===== src/rtl/rv_ctrl_pkg.sv =====
// Shared types and encodings for the multicycle RV32I control FSM.
package rv_ctrl_pkg;

    typedef enum logic [2:0] {
        StIdle   = 3'd0,
        StFetch  = 3'd1,
        StDecode = 3'd2,
        StExec   = 3'd3,
        StMem    = 3'd4,
        StWb     = 3'd5,
        StHalt   = 3'd6
    } state_t;

    typedef enum logic [3:0] {
        ClsRtype,
        ClsIalu,
        ClsLoad,
        ClsStore,
        ClsBranch,
        ClsJal,
        ClsJalr,
        ClsLui,
        ClsAuipc,
        ClsSystem,
        ClsIllegal
    } opclass_t;

    localparam logic [6:0] OP_RTYPE  = 7'b0110011;
    localparam logic [6:0] OP_IALU   = 7'b0010011;
    localparam logic [6:0] OP_LOAD   = 7'b0000011;
    localparam logic [6:0] OP_STORE  = 7'b0100011;
    localparam logic [6:0] OP_BRANCH = 7'b1100011;
    localparam logic [6:0] OP_JAL    = 7'b1101111;
    localparam logic [6:0] OP_JALR   = 7'b1100111;
    localparam logic [6:0] OP_LUI    = 7'b0110111;
    localparam logic [6:0] OP_AUIPC  = 7'b0010111;
    localparam logic [6:0] OP_SYSTEM = 7'b1110011;

    localparam logic [1:0] PC_PLUS4  = 2'd0;
    localparam logic [1:0] PC_TARGET = 2'd1;
    localparam logic [1:0] PC_HOLD   = 2'd2;

    localparam logic [1:0] WB_ALU = 2'd0;
    localparam logic [1:0] WB_MEM = 2'd1;
    localparam logic [1:0] WB_PC4 = 2'd2;

    localparam logic [1:0] ALUB_RS2  = 2'd0;
    localparam logic [1:0] ALUB_IMM  = 2'd1;
    localparam logic [1:0] ALUB_FOUR = 2'd2;

    localparam logic [1:0] ALU_ADD   = 2'd0;
    localparam logic [1:0] ALU_CMP   = 2'd1;
    localparam logic [1:0] ALU_FUNCT = 2'd2;

endpackage


===== src/rtl/rv_opcode_class.sv =====
// Combinational opcode classifier: maps the 7-bit major opcode to an
// instruction class and flags anything outside the supported set.
module rv_opcode_class
    import rv_ctrl_pkg::*;
(
    input  logic [6:0] opcode,
    output opclass_t   opclass,
    output logic       illegal
);

    always_comb begin
        opclass = ClsIllegal;
        case (opcode)
            OP_RTYPE:  opclass = ClsRtype;
            OP_IALU:   opclass = ClsIalu;
            OP_LOAD:   opclass = ClsLoad;
            OP_STORE:  opclass = ClsStore;
            OP_BRANCH: opclass = ClsBranch;
            OP_JAL:    opclass = ClsJal;
            OP_JALR:   opclass = ClsJalr;
            OP_LUI:    opclass = ClsLui;
            OP_AUIPC:  opclass = ClsAuipc;
            OP_SYSTEM: opclass = ClsSystem;
            default:   opclass = ClsIllegal;
        endcase
    end

    assign illegal = (opclass == ClsIllegal);

endmodule


===== src/rtl/multicycle_ctrl.sv =====
// Multicycle RV32I control FSM: sequences fetch/decode/execute/memory/writeback,
// handshakes with the memory port under a watchdog, and counts retired instructions.
module multicycle_ctrl
    import rv_ctrl_pkg::*;
#(
    parameter int unsigned CNT_W   = 32,
    parameter int unsigned TIMEOUT = 255
) (
    input  logic             clk,
    input  logic             rst,
    input  logic [6:0]       opcode,
    input  logic             branch_taken,
    input  logic             mem_ready,
    output logic             mem_req,
    output logic             mem_we,
    output logic             addr_sel,
    output logic             ir_write,
    output logic             pc_write,
    output logic [1:0]       pc_src,
    output logic             reg_write,
    output logic [1:0]       wb_sel,
    output logic             alu_a_sel,
    output logic [1:0]       alu_b_sel,
    output logic [1:0]       alu_op,
    output logic             halted,
    output logic             fault,
    output logic [CNT_W-1:0] instret,
    output logic [2:0]       state_o
);

    localparam int unsigned WD_W = (TIMEOUT > 1) ? $clog2(TIMEOUT + 1) : 1;

    state_t           state_q, state_d;
    opclass_t         cls_q, cls_d, dec_cls;
    logic             dec_illegal;
    logic             fault_q, fault_d;
    logic [CNT_W-1:0] instret_q, instret_d;
    logic [WD_W-1:0]  wd_q, wd_d;
    logic             mem_wait, wd_expire, retire;

    rv_opcode_class u_opcode_class (
        .opcode  (opcode),
        .opclass (dec_cls),
        .illegal (dec_illegal)
    );

    // Only FETCH and MEM hold a request, so waiting is decoded from state directly.
    assign mem_wait  = ((state_q == StFetch) || (state_q == StMem)) && !mem_ready;
    assign wd_expire = (TIMEOUT != 0) && mem_wait && ((32'(wd_q) + 32'd1) == TIMEOUT);

    always_comb begin
        state_d = state_q;
        cls_d   = cls_q;
        fault_d = fault_q;
        unique case (state_q)
            StIdle:  state_d = StFetch;
            StFetch: if (mem_ready) state_d = StDecode;
            StDecode: begin
                if (dec_cls == ClsSystem) begin
                    state_d = StHalt;
                end else if (dec_illegal) begin
                    state_d = StHalt;
                    fault_d = 1'b1;
                end else begin
                    state_d = StExec;
                    cls_d   = dec_cls;
                end
            end
            StExec: begin
                case (cls_q)
                    ClsLoad, ClsStore: state_d = StMem;
                    ClsBranch:         state_d = StFetch;
                    default:           state_d = StWb;
                endcase
            end
            StMem:   if (mem_ready) state_d = (cls_q == ClsStore) ? StFetch : StWb;
            StWb:    state_d = StFetch;
            default: state_d = state_q;
        endcase
        if (wd_expire) begin
            state_d = StHalt;
            fault_d = 1'b1;
        end
    end

    assign retire = (state_d == StFetch) &&
                    ((state_q == StExec) || (state_q == StMem) || (state_q == StWb));

    always_comb begin
        instret_d = retire ? instret_q + CNT_W'(1) : instret_q;
        wd_d      = (state_d != state_q || !mem_wait) ? '0 : wd_q + WD_W'(1);
    end

    always_ff @(posedge clk or posedge rst) begin
        if (rst) begin
            state_q   <= StIdle;
            cls_q     <= ClsRtype;
            fault_q   <= 1'b0;
            instret_q <= '0;
            wd_q      <= '0;
        end else begin
            state_q   <= state_d;
            cls_q     <= cls_d;
            fault_q   <= fault_d;
            instret_q <= instret_d;
            wd_q      <= wd_d;
        end
    end

    always_comb begin
        mem_req   = 1'b0;
        mem_we    = 1'b0;
        addr_sel  = 1'b0;
        ir_write  = 1'b0;
        pc_write  = 1'b0;
        pc_src    = PC_HOLD;
        reg_write = 1'b0;
        wb_sel    = WB_ALU;
        alu_a_sel = 1'b0;
        alu_b_sel = ALUB_RS2;
        alu_op    = ALU_ADD;
        halted    = 1'b0;
        unique case (state_q)
            StFetch: begin
                mem_req = 1'b1;
                if (mem_ready) begin
                    ir_write = 1'b1;
                    pc_write = 1'b1;
                    pc_src   = PC_PLUS4;
                end
            end
            StDecode: begin
                // Branch target is precomputed here as PC + imm.
                alu_a_sel = 1'b1;
                alu_b_sel = ALUB_IMM;
            end
            StExec: begin
                case (cls_q)
                    ClsRtype: alu_op = ALU_FUNCT;
                    ClsIalu: begin
                        alu_b_sel = ALUB_IMM;
                        alu_op    = ALU_FUNCT;
                    end
                    ClsBranch: begin
                        alu_op   = ALU_CMP;
                        pc_src   = PC_TARGET;
                        pc_write = branch_taken;
                    end
                    ClsAuipc, ClsJal: begin
                        alu_a_sel = 1'b1;
                        alu_b_sel = ALUB_IMM;
                    end
                    default: alu_b_sel = ALUB_IMM;
                endcase
            end
            StMem: begin
                mem_req  = 1'b1;
                addr_sel = 1'b1;
                mem_we   = (cls_q == ClsStore);
            end
            StWb: begin
                reg_write = 1'b1;
                if (cls_q == ClsLoad) begin
                    wb_sel = WB_MEM;
                end else if ((cls_q == ClsJal) || (cls_q == ClsJalr)) begin
                    wb_sel   = WB_PC4;
                    pc_write = 1'b1;
                    pc_src   = PC_TARGET;
                end
            end
            StHalt:  halted = 1'b1;
            default: ;
        endcase
    end

    assign fault   = fault_q;
    assign instret = instret_q;
    assign state_o = state_q;

endmodule


===== config.mk =====
export PLATFORM = asap7
export DESIGN_NAME = multicycle_ctrl
export DESIGN_NICKNAME = d
export VERILOG_FILES = /design/src/rtl/rv_ctrl_pkg.sv /design/src/rtl/rv_opcode_class.sv /design/src/rtl/multicycle_ctrl.sv
export SDC_FILE = /design/constraint.sdc
export NUM_CORES = 1
export LEC_CHECK = 0
export BUFFER_PORTS_ARGS = -buffer_cell BUFx4_ASAP7_75t_R
export CAP_MARGIN = 20
export CORE_MARGIN = 3
export CORE_UTILIZATION = 38
export CORNER = BC
export DETAILED_ROUTE_END_ITERATION = 8
export SLEW_MARGIN = 20
export SYNTH_ARGS = -nofsm -noshare
export SYNTH_HDL_FRONTEND = slang
export SYNTH_SLANG_ARGS = --single-unit

===== constraint.sdc =====
# times in ps, capacitances in fF
create_clock -name clk -period 680 [get_ports clk]
set_clock_uncertainty 20 [all_clocks]
set_input_delay 102 -clock clk [delete_from_list [all_inputs] [get_ports clk]]
set_output_delay 102 -clock clk [all_outputs]
set_load 2 [all_outputs]

==> results of run 1 <==
power groups by stage:
| stage | clock network, uW | registers (uW) | logic [uW] |
|---|---|---|---|
| final | 55.4 | 160 | 211 |
| after global routing | 59.0 | 163 | 224 |
| after CTS | 56.5 | 160 | 215 |
| after detailed placement | 0 | 163 | 215 |
| after global placement | 0 | 163 | 214 |
| after floorplan | 0 | 146 | 179 |
critical path: stages (launching register included):
cell and delay (ps):
DFFASRHQNx1_ASAP7_75t_R 75, INVx1_ASAP7_75t_R 33, AND2x2_ASAP7_75t_R 23, AND3x1_ASAP7_75t_R 23, AO221x1_ASAP7_75t_R 21, BUFx4_ASAP7_75t_R 19
per-stage QoR:
stage	util	instances
floorplan	-	346
global placement	0.492	469
detailed placement	0.492	469
CTS	0.499	477
global route	0.499	477
finish	0.499	477
worst paths after layout:
path                                            to  cells after the start                    start
hold / removal             instret[31]$_DFFE_PP0P_                      2  instret[31]$_DFFE_PP0P_
max in group asynchronous  instret[25]$_DFFE_PP0P_                      3                      rst
setup reg to reg            instret[9]$_DFFE_PP0P_                      6     state_o[2]$_DFF_PP0_
setup / recovery                          pc_write                      5     state_o[1]$_DFF_PP0_
min in group asynchronous        wd_q[4]$_DFF_PP0_                      3                      rst
hold reg to reg            instret[31]$_DFFE_PP0P_                      2  instret[31]$_DFFE_PP0P_
state kept, by name, indices dropped and copies added, names as in the netlist:
register  flops
instret      32
wd_q          8
cls_q         4
fault         1
state_o       3
per-layer routing:
layer / vias to the layer above / wire length (microns) / share of wire / track usage
M4: 41 / 94 / 0.11 / 0.0229
M3: 123 / 434 / 0.49 / 0.0791
M7: - / 0 / 0 / 0
M5: 0 / 43 / 0.049 / 0.0132
M6: 0 / 0 / 0 / 0
M1: 1152 / - / - / -
M2: 1640 / 311 / 0.35 / 0.0770
cell type report:
type                    instances  area, sq um
repair buffers                 62         6.31
clock inverters                 2        0.175
tie cells                      49         2.14
flip-flops and latches         48         18.2
clock buffers                   6        0.539
inverters                      53         2.32
well taps                      74         2.16
multi-input cells             183         20.1
fillers                       581         52.2
kinds of logic (layout without fill, tap and decap cells):
logic type,after synthesis,in the layout,share of synthesized area
buffers and inverters,66,123,0.0817
AND/OR/NAND/NOR,117,117,0.268
other,2,49,0.00209
flip-flops,48,48,0.436
AO/OA/AOI/OAI,33,33,0.0845
XOR/XNOR,33,33,0.128
cells in the final DEF (no fill, tap or decap), types with 2 or more instances in the layout:
cell,n
NOR2x1_ASAP7_75t_R,12
OR2x2_ASAP7_75t_R,5
AND5x1_ASAP7_75t_R,2
AOI21x1_ASAP7_75t_R,4
AND2x2_ASAP7_75t_R,12
OA211x2_ASAP7_75t_R,2
NAND2x1_ASAP7_75t_R,7
OR4x2_ASAP7_75t_R,5
DFFASRHQNx1_ASAP7_75t_R,48
XNOR2x1_ASAP7_75t_R,4
AO21x1_ASAP7_75t_R,10
AND3x1_ASAP7_75t_R,20
OR3x1_ASAP7_75t_R,21
OAI21x1_ASAP7_75t_R,6
XOR2x2_ASAP7_75t_R,5
OR5x1_ASAP7_75t_R,11
INVx1_ASAP7_75t_R,53
AND4x1_ASAP7_75t_R,7
TIEHIx1_ASAP7_75t_R,48
BUFx4_ASAP7_75t_R,61
XNOR2x2_ASAP7_75t_R,24
OR3x4_ASAP7_75t_R,2
OA21x2_ASAP7_75t_R,7
OR4x1_ASAP7_75t_R,11
BUFx2_ASAP7_75t_R,5
==> metrics.cfg, run 1 <==
[job]
drv_cap = 0

[setup_path]
start_kind = flop
end_kind = output pin
cp_data_arrival_time_ps = 239
required_ps = 558
crit_path_max_fanout = 12
start_to_end_type_of_the_worst_setup_path = reg -> out
r2r_slack_ps = 321

[cts]
cts.clk_slew.worst_paths_ps = 34
master_cell_of_the_clock_root_buffer = BUFx2_ASAP7_75t_R
clkSinkCount = 48
postCtsSetupRepairBufs = 0
cts_tree = done
clk_path_buf_depth = 2
tritoncts.num_buffers = 5
ctsHtreeMaxLevel = 2
post_cts_hold_buffer_count = 0
count_of_cells_resized_by_post_cts_repair = 0
worst_skew_pair.late_latency_ps = 43

[timing]
report.final.setup_viol = 0
post_route_worst_hold_slack_ps = 21.9
worst_pin_slew_ps = 180
layout_worst_path_cycle_share = 0.531
tns_ps = 0
timing.final.hold_violations = 0
rsz0062_at_grt = false
fmax_mhz = 2770
slew_violations = 0
maxSlewHeadroom = 0.437
post-route-worst-setup-slack_ps = 319
min_period_ps = 361

[power]
power.share.clock = 0.130
ir_drop_uv = 2140
switching_power_uw = 176
seq_power_share = 0.375
power-per-cell-area_nw_per_um2 = 8220
internal_power_uw = 251
p_comb_frac = 0.495
total_power_consumption_of_the_routed_design_uw = 427
leakage_uw = 0.0300
fraction_of_power_spent_switching_nets = 0.411

[floorplan]
core_area_sq_um = 104
ios = 63
width_of_the_die_microns = 16.5
die_boundary_height_microns = 16.5
starting_density = 0.401
die_area_sq_um = 272
num_rows = 37

[worst_hold_path]
timing.hold.worst.class = reg -> reg

[place]
dpl-instance-area_sq_um = 51.2
dpl.hpwl_microns = 698
gp_congestion = 0.527
port-buffer-count = 61
pre_cts_ws_ps = 302

[drt]
drt_pass1_iterations = 4
remaining_drc_errors = 0
drt_iter0_drc = 53
wl_per_cell_microns = 1.85
finalWirelength_microns = 884
via_count = 2956
drt-vias-per-instance = 6.20
ant_nets = 0

[layout]
area_growth_synth_to_finish_pct = 24.3
antenna_cells = 0
final_nets = 413
final_layout_size_suffix_gt1_frac = 0.330
area_of_all_placed_cells_without_fillers_sq_um = 51.9

[yosys]
post_synth.cell_area_avg_sq_um = 0.140
yosys_warnings = 1
synth_most_common_cell = INVx1_ASAP7_75t_R
synthDominantCellAreaShare = 0.436
yosys_register_bits = 48
seq_area_frac_synth = 0.436
synth_commonest_cells = INVx1_ASAP7_75t_R, DFFASRHQNx1_ASAP7_75t_R, XNOR2x2_ASAP7_75t_R
post-synth-top-area-cell = DFFASRHQNx1_ASAP7_75t_R
syn-cell-area_sq_um = 41.8
synth_cells = 299
synth_async_sr_flop_share = 1.00
synthFlopType = DFFASRHQNx1_ASAP7_75t_R
synth.distinct_cells = 32
synth_top_cells_by_area = DFFASRHQNx1_ASAP7_75t_R, XNOR2x2_ASAP7_75t_R, INVx1_ASAP7_75t_R, OR3x1_ASAP7_75t_R, AND3x1_ASAP7_75t_R

[global_routing]
grt_pass1_wl_microns = 1390
globalRouteTotalUtil = 0.0394
grt-ovfl-total = 0
first_global_vias = 2676
largest_net_degree_at_the_start_of_global_routing = 49

[status]
status = completed

Power figures use the tool's default switching activity.
==> run 2: changes to the inputs <==
==> constraint.sdc (replaced) <==
# times in ps, capacitances in fF
create_clock -name clk -period 295 [get_ports clk]
set_clock_uncertainty 20 [all_clocks]
set_input_delay 44.25 -clock clk [delete_from_list [all_inputs] [get_ports clk]]
set_output_delay 44.25 -clock clk [all_outputs]
set_load 2 [all_outputs]
==> metrics.cfg, run 2 (synthesis gave the netlist of run 1 again) <==
[global_routing]
first_global_vias = 2740  ; +2.4%
globalRouteTotalUtil = 0.0403  ; +0.000913
grt_pass1_wl_microns = 1410  ; +1.9%
grt-ovfl-total = 0  ; unchanged
largest_net_degree_at_the_start_of_global_routing = 49  ; unchanged

[drt]
drt-vias-per-instance = 5.99  ; -3.4%
drt_iter0_drc = 112  ; +110%
drt_pass1_iterations = 4  ; unchanged
wl_per_cell_microns = 1.82  ; -2.0%
finalWirelength_microns = 892  ; +0.90%
remaining_drc_errors = 0  ; unchanged
ant_nets = 0  ; unchanged
detailroute.wirelength.m3_microns = 435  ; +0.23%
detail_route.wirelength.m2_microns = 330  ; +6.1%
via_count = 2939  ; -0.58%
wl_m4_microns = 87  ; -7.4%

[timing]
post_route_worst_hold_slack_ps = 9.41  ; -12.5 ps
post-route-worst-setup-slack_ps = 9.32  ; -310 ps
min_period_ps = 286
rsz0062_at_grt = false
timing.final.hold_violations = 0  ; unchanged
tns_ps = 0  ; unchanged
fmax_mhz = 3500
maxSlewHeadroom = 0.615  ; +0.178
report.final.setup_viol = 0  ; unchanged
worst_pin_slew_ps = 123  ; -57.0 ps
layout_worst_path_cycle_share = 0.968
slew_violations = 0  ; unchanged

[power]
ir_drop_uv = 4680  ; +120%
leakage_uw = 0.0313  ; +4.2%
power-per-cell-area_nw_per_um2 = 19500  ; +140%
total_power_consumption_of_the_routed_design_uw = 1040  ; +140%

[cts]
tritoncts.num_buffers = 5  ; unchanged
master_cell_of_the_clock_root_buffer = BUFx2_ASAP7_75t_R
ctsHtreeMaxLevel = 2  ; unchanged
clk_path_buf_depth = 2  ; unchanged
worst_skew_pair.late_latency_ps = 43  ; about the same
cts_tree = done
clkSinkCount = 48  ; unchanged
cts.clk_slew.worst_paths_ps = 31  ; -3 ps

[place]
gp_congestion = 0.535  ; +1.5%
place_inst = 479  ; +2.1%
dpl.hpwl_microns = 711  ; +1.8%
pre_cts_ws_ps = 31.1  ; -271 ps
port-buffer-count = 61  ; unchanged

[setup_path]
cp_cell_sequence = XNOR2x2 -> OR3x1 -> NOR2x1 -> AO21x1 -> AO22x1 -> NAND2x1 -> BUFx4
end_kind = output pin
r2r-start = instret[5]$_DFFE_PP0P_
crit_path_max_fanout = 7  ; -5
cp_data_arrival_time_ps = 221  ; -17 ps
start_kind = flop
start_to_end_type_of_the_worst_setup_path = reg -> out
required_ps = 231  ; -327 ps
crit_path_top_delay_cell = DFFASRHQNx1_ASAP7_75t_R
crit_path_start = cls_q[1]$_DFFE_PP0P_
slowest_stage_delay_on_critical_path_ps = 62  ; -13 ps

[floorplan]
die_boundary_height_microns = 16.5  ; unchanged
starting_density = 0.401  ; unchanged
ios = 63  ; unchanged
width_of_the_die_microns = 16.5  ; unchanged
num_rows = 37  ; unchanged
die_area_sq_um = 272  ; unchanged
core_area_sq_um = 104  ; unchanged

[layout]
commonest_non_fill_non_tap_cell_in_the_layout = BUFx4_ASAP7_75t_R
fillCellCount = 586  ; +0.86%
final_nets = 428  ; +3.6%
multiInputGateArea_sq_um = 20.1  ; unchanged
final_layout_size_suffix_gt1_frac = 0.353  ; +0.0225
area_growth_synth_to_finish_pct = 27.4
final_cell_count_no_fill = 491  ; +2.9%
antenna_cells = 0  ; unchanged
largest_register_ff_count = 32  ; unchanged
most-common-layout-cells = BUFx4_ASAP7_75t_R, INVx1_ASAP7_75t_R, DFFASRHQNx1_ASAP7_75t_R, TIEHIx1_ASAP7_75t_R, XNOR2x2_ASAP7_75t_R
sequential_cell_area_sq_um = 18.2  ; unchanged

[job]
drv_cap = 0  ; unchanged

[worst_hold_path]
timing.hold.worst.class = in -> async

[status]
status = completed

[run 2: changes by cell type in the layout (fill, tap and decap cells not counted)]
cell and delta:
INVx3_ASAP7_75t_R -1, BUFx6f_ASAP7_75t_R +1, BUFx3_ASAP7_75t_R +14
[run 2: report_power, final]
group          switching, uW  total, uW  leakage [uW]  internal [uW]
Combinational            281        582        0.0252            301
Sequential              53.3        334       0.00565            281
Clock                   80.6        122      0.000451           41.6
Total                    415       1040        0.0313            624
[run 2: final cells by class]
class                           instances  area share
Sequential cell                        48       0.342
Timing Repair Buffer                   77       0.144
Multi-Input combinational cell        183       0.377
Clock inverter                          1     0.00192
Clock buffer                            6      0.0101
Tap cell                               74      0.0405
Inverter                               53      0.0436
Tie cell                               49      0.0403
[run 2: path summary, 6_finish.rpt]
check / endpoint / slack, ps / cells after the start
hold / removal: wd_q[4]$_DFF_PP0_ / 9 / 3
hold reg to reg: instret[31]$_DFFE_PP0P_ / 22 / 2
min in group clk: cls_q[2]$_DFFE_PP0P_ / 11 / 3
setup reg to reg: instret[30]$_DFFE_PP0P_ / 25 / 6
setup / recovery: pc_src[1] / 9 / 7
max in group asynchronous: cls_q[1]$_DFFE_PP0P_ / 208 / 3
[run 2: stage by stage]
step	util	area [sq um]
final	0.511	53.2
after detailed placement	0.501	52.1
after floorplan	-	43.8
after global placement	0.501	52.1
after global routing	0.511	53.2
after CTS	0.508	52.9
[run 2: critical path: cells and delay by family (launching register included)]
family / cells / cell delay [ps]
buffers and inverters: 1 / 20
AND/OR/NAND/NOR: 3 / 39
AO/OA/AOI/OAI: 2 / 28
flip-flops: 1 / 62
XOR/XNOR: 1 / 29
[run 2: per-layer routing]
layer  part of all wire  track usage  vias up
M5                0.044       0.0132        0
M3                 0.49       0.0794      116
M7                    0            0        -
M6                    0            0        0
M4                0.098       0.0212       44
M2                 0.37       0.0828     1600
M1                    -            -     1179
[run 2: timing repair]
item / in CTS / in global routing
endpoints found under the setup margin: 1 / 1
setup buffers: 1 / 4
hold buffers: 0 / 0
resized for setup: 0 / 0
endpoints found under the hold margin: 0 / 0
cloned: 0 / 0
==> run 3: changes to the inputs <==
--- a/config.mk
+++ b/config.mk
@@ -11,6 +11,7 @@
 export CORE_UTILIZATION = 38
 export CORNER = BC
 export DETAILED_ROUTE_END_ITERATION = 8
+export RECOVER_POWER = 50
 export SLEW_MARGIN = 20
 export SYNTH_ARGS = -nofsm -noshare
 export SYNTH_HDL_FRONTEND = slang
==> metrics.cfg, run 3 (synthesis gave the netlist of run 1 again) <==
[setup_path]
ff_to_ff_path_depth = 6  ; unchanged
cp_data_arrival_time_ps = 221  ; about the same
reg2reg_to = instret[30]$_DFFE_PP0P_
end_kind = output pin
crit_path_max_fanout = 7  ; unchanged
slowest_stage_delay_on_critical_path_ps = 62  ; about the same
crit_path_top_delay_cell = DFFASRHQNx1_ASAP7_75t_R
r2r_slack_ps = 25  ; about the same
required_ps = 231  ; about the same
r2r-start = instret[5]$_DFFE_PP0P_
start_to_end_type_of_the_worst_setup_path = reg -> out
start_kind = flop
cp_cell_sequence = XNOR2x2 -> OR3x1 -> NOR2x1 -> AO21x1 -> AO22x1 -> NAND2x1 -> BUFx4

[layout]
final_nets = 428  ; unchanged
final_layout_size_suffix_gt1_frac = 0.353  ; unchanged
most-common-layout-cells = BUFx4_ASAP7_75t_R, INVx1_ASAP7_75t_R, DFFASRHQNx1_ASAP7_75t_R, TIEHIx1_ASAP7_75t_R, XNOR2x2_ASAP7_75t_R
commonest_non_fill_non_tap_cell_in_the_layout = BUFx4_ASAP7_75t_R
antenna_cells = 0  ; unchanged
area_of_all_placed_cells_without_fillers_sq_um = 53.2  ; about the same
area_growth_synth_to_finish_pct = 27.4  ; about the same
largest_register_ff_count = 32  ; unchanged

[cts]
ctsHtreeMaxLevel = 2  ; unchanged
count_of_cells_resized_by_post_cts_repair = 0  ; unchanged
master_cell_of_the_clock_root_buffer = BUFx2_ASAP7_75t_R
cts.clk_slew.worst_paths_ps = 31  ; about the same
clkSinkCount = 48  ; unchanged
clk_path_buf_depth = 2  ; unchanged
tritoncts.num_buffers = 5  ; unchanged
cts_tree = done
worst_skew_pair.late_latency_ps = 43  ; about the same

[floorplan]
width_of_the_die_microns = 16.5  ; unchanged
die_area_sq_um = 272  ; unchanged
core_area_sq_um = 104  ; unchanged
ios = 63  ; unchanged
num_rows = 37  ; unchanged
starting_density = 0.401  ; unchanged
die_boundary_height_microns = 16.5  ; unchanged

[timing]
timing.final.hold_violations = 0  ; unchanged
worst_pin_slew_ps = 167  ; +43.7 ps
report.final.setup_viol = 0  ; unchanged
layout_worst_path_cycle_share = 0.968  ; unchanged
rsz0062_at_grt = false
post_route_worst_hold_slack_ps = 11.1  ; +1.65 ps
slew_violations = 0  ; unchanged
fmax_mhz = 3500  ; unchanged
min_period_ps = 286  ; unchanged
tns_ps = 0  ; unchanged
maxSlewHeadroom = 0.478  ; -0.137

[power]
switching_power_uw = 415  ; about the same
p_comb_frac = 0.560  ; about the same
fraction_of_power_spent_switching_nets = 0.399  ; about the same
internal_power_uw = 624  ; about the same
total_power_consumption_of_the_routed_design_uw = 1040  ; about the same
power-per-cell-area_nw_per_um2 = 19500  ; about the same
ir_drop_uv = 4680  ; about the same
seq_power_share = 0.322  ; about the same
power.share.clock = 0.118  ; about the same
leakage_uw = 0.0313  ; about the same

[global_routing]
grt_pass1_wl_microns = 1410  ; unchanged
first_global_vias = 2740  ; unchanged
largest_net_degree_at_the_start_of_global_routing = 49  ; unchanged
grt-ovfl-total = 0  ; unchanged
globalRouteTotalUtil = 0.0403  ; unchanged

[drt]
drt_iter0_drc = 112  ; unchanged
ant_nets = 0  ; unchanged
via_count = 2939  ; unchanged
finalWirelength_microns = 892  ; unchanged
remaining_drc_errors = 0  ; unchanged
drt-vias-per-instance = 5.99  ; unchanged
wl_per_cell_microns = 1.82  ; unchanged
drt_pass1_iterations = 4  ; unchanged

[worst_hold_path]
min_path_cells = 3
timing.hold.worst.class = in -> reg
holdPathEnd = cls_q[2]$_DFFE_PP0P_
worst_min_delay_path_startpoint = opcode[5]

[status]
status = completed

[place]
port-buffer-count = 61  ; unchanged
dpl.hpwl_microns = 711  ; unchanged
gp_congestion = 0.535  ; unchanged
dpl-instance-area_sq_um = 52.1  ; unchanged

[job]
drv_cap = 0  ; unchanged

-- run 3: critical path, delay by kind of cell, from the launching register on --
family / cells / cell delay (ps)
buffers and inverters: 1 / 20
AOI/OAI and AO/OA: 2 / 28
DFF: 1 / 62
xor gates and xnor gates: 1 / 29
and+or+nand+nor: 3 / 39
-- run 3: worst max-delay path by stage --
stage | start | endpoint | slack [ps] | depth (start not counted)
2_1_floorplan | instret[1]$_DFFE_PP0P_ | instret[30]$_DFFE_PP0P_ | 9 | 8
3_3_place_gp | instret[5]$_DFFE_PP0P_ | instret[30]$_DFFE_PP0P_ | 33 | 6
3_5_place_dp | instret[5]$_DFFE_PP0P_ | instret[30]$_DFFE_PP0P_ | 31 | 6
4_1_cts | cls_q[0]$_DFFE_PP0P_ | pc_src[1] | 1 | 7
5_1_grt | cls_q[1]$_DFFE_PP0P_ | pc_src[1] | 0.4 | 7
6_report | cls_q[1]$_DFFE_PP0P_ | pc_src[1] | 9 | 7
-- run 3: final cells by class --
class | count | area [sq um]
fill | 587 | 50.9
multi-input combinational | 183 | 20.1
sequential | 48 | 18.2
timing repair buffer | 77 | 7.67
inverter | 53 | 2.32
tap | 74 | 2.16
tie | 49 | 2.14
clock buffer | 6 | 0.539
clock inverter | 1 | 0.102
-- run 3: what timing repair did --
| item | CTS | global route |
|---|---|---|
| setup endpoints to repair | 1 | 1 |
| hold buffers | 0 | 0 |
| setup buffers | 1 | 4 |
-- run 3: through the flow --
step	setup WS, ps	utilization	instances
floorplan	9.15	-	346
global placement	32.7	0.501	479
detailed placement	31.1	0.501	479
CTS	1.24	0.508	487
global route	0.353	0.511	491
finish	9.32	0.511	491
-- run 3: routing by layer --
layer | up-vias | wire length [microns] | track usage | part of all wire
M7 | - | 0 | 0 | 0
M6 | 0 | 0 | 0 | 0
M5 | 0 | 39 | 0.0132 | 0.044
M4 | 44 | 87 | 0.0212 | 0.098
M3 | 116 | 435 | 0.0794 | 0.49
M2 | 1600 | 330 | 0.0828 | 0.37
M1 | 1179 | - | - | -
-- run 3: power by group through the flow --
stage | sequential, uW | combinational, uW | clock, uW
after floorplan | 336 | 414 | 0
after global placement | 347 | 561 | 0
after detailed placement | 347 | 562 | 0
after CTS | 338 | 569 | 126
after global routing | 339 | 612 | 132
final | 335 | 582 | 122
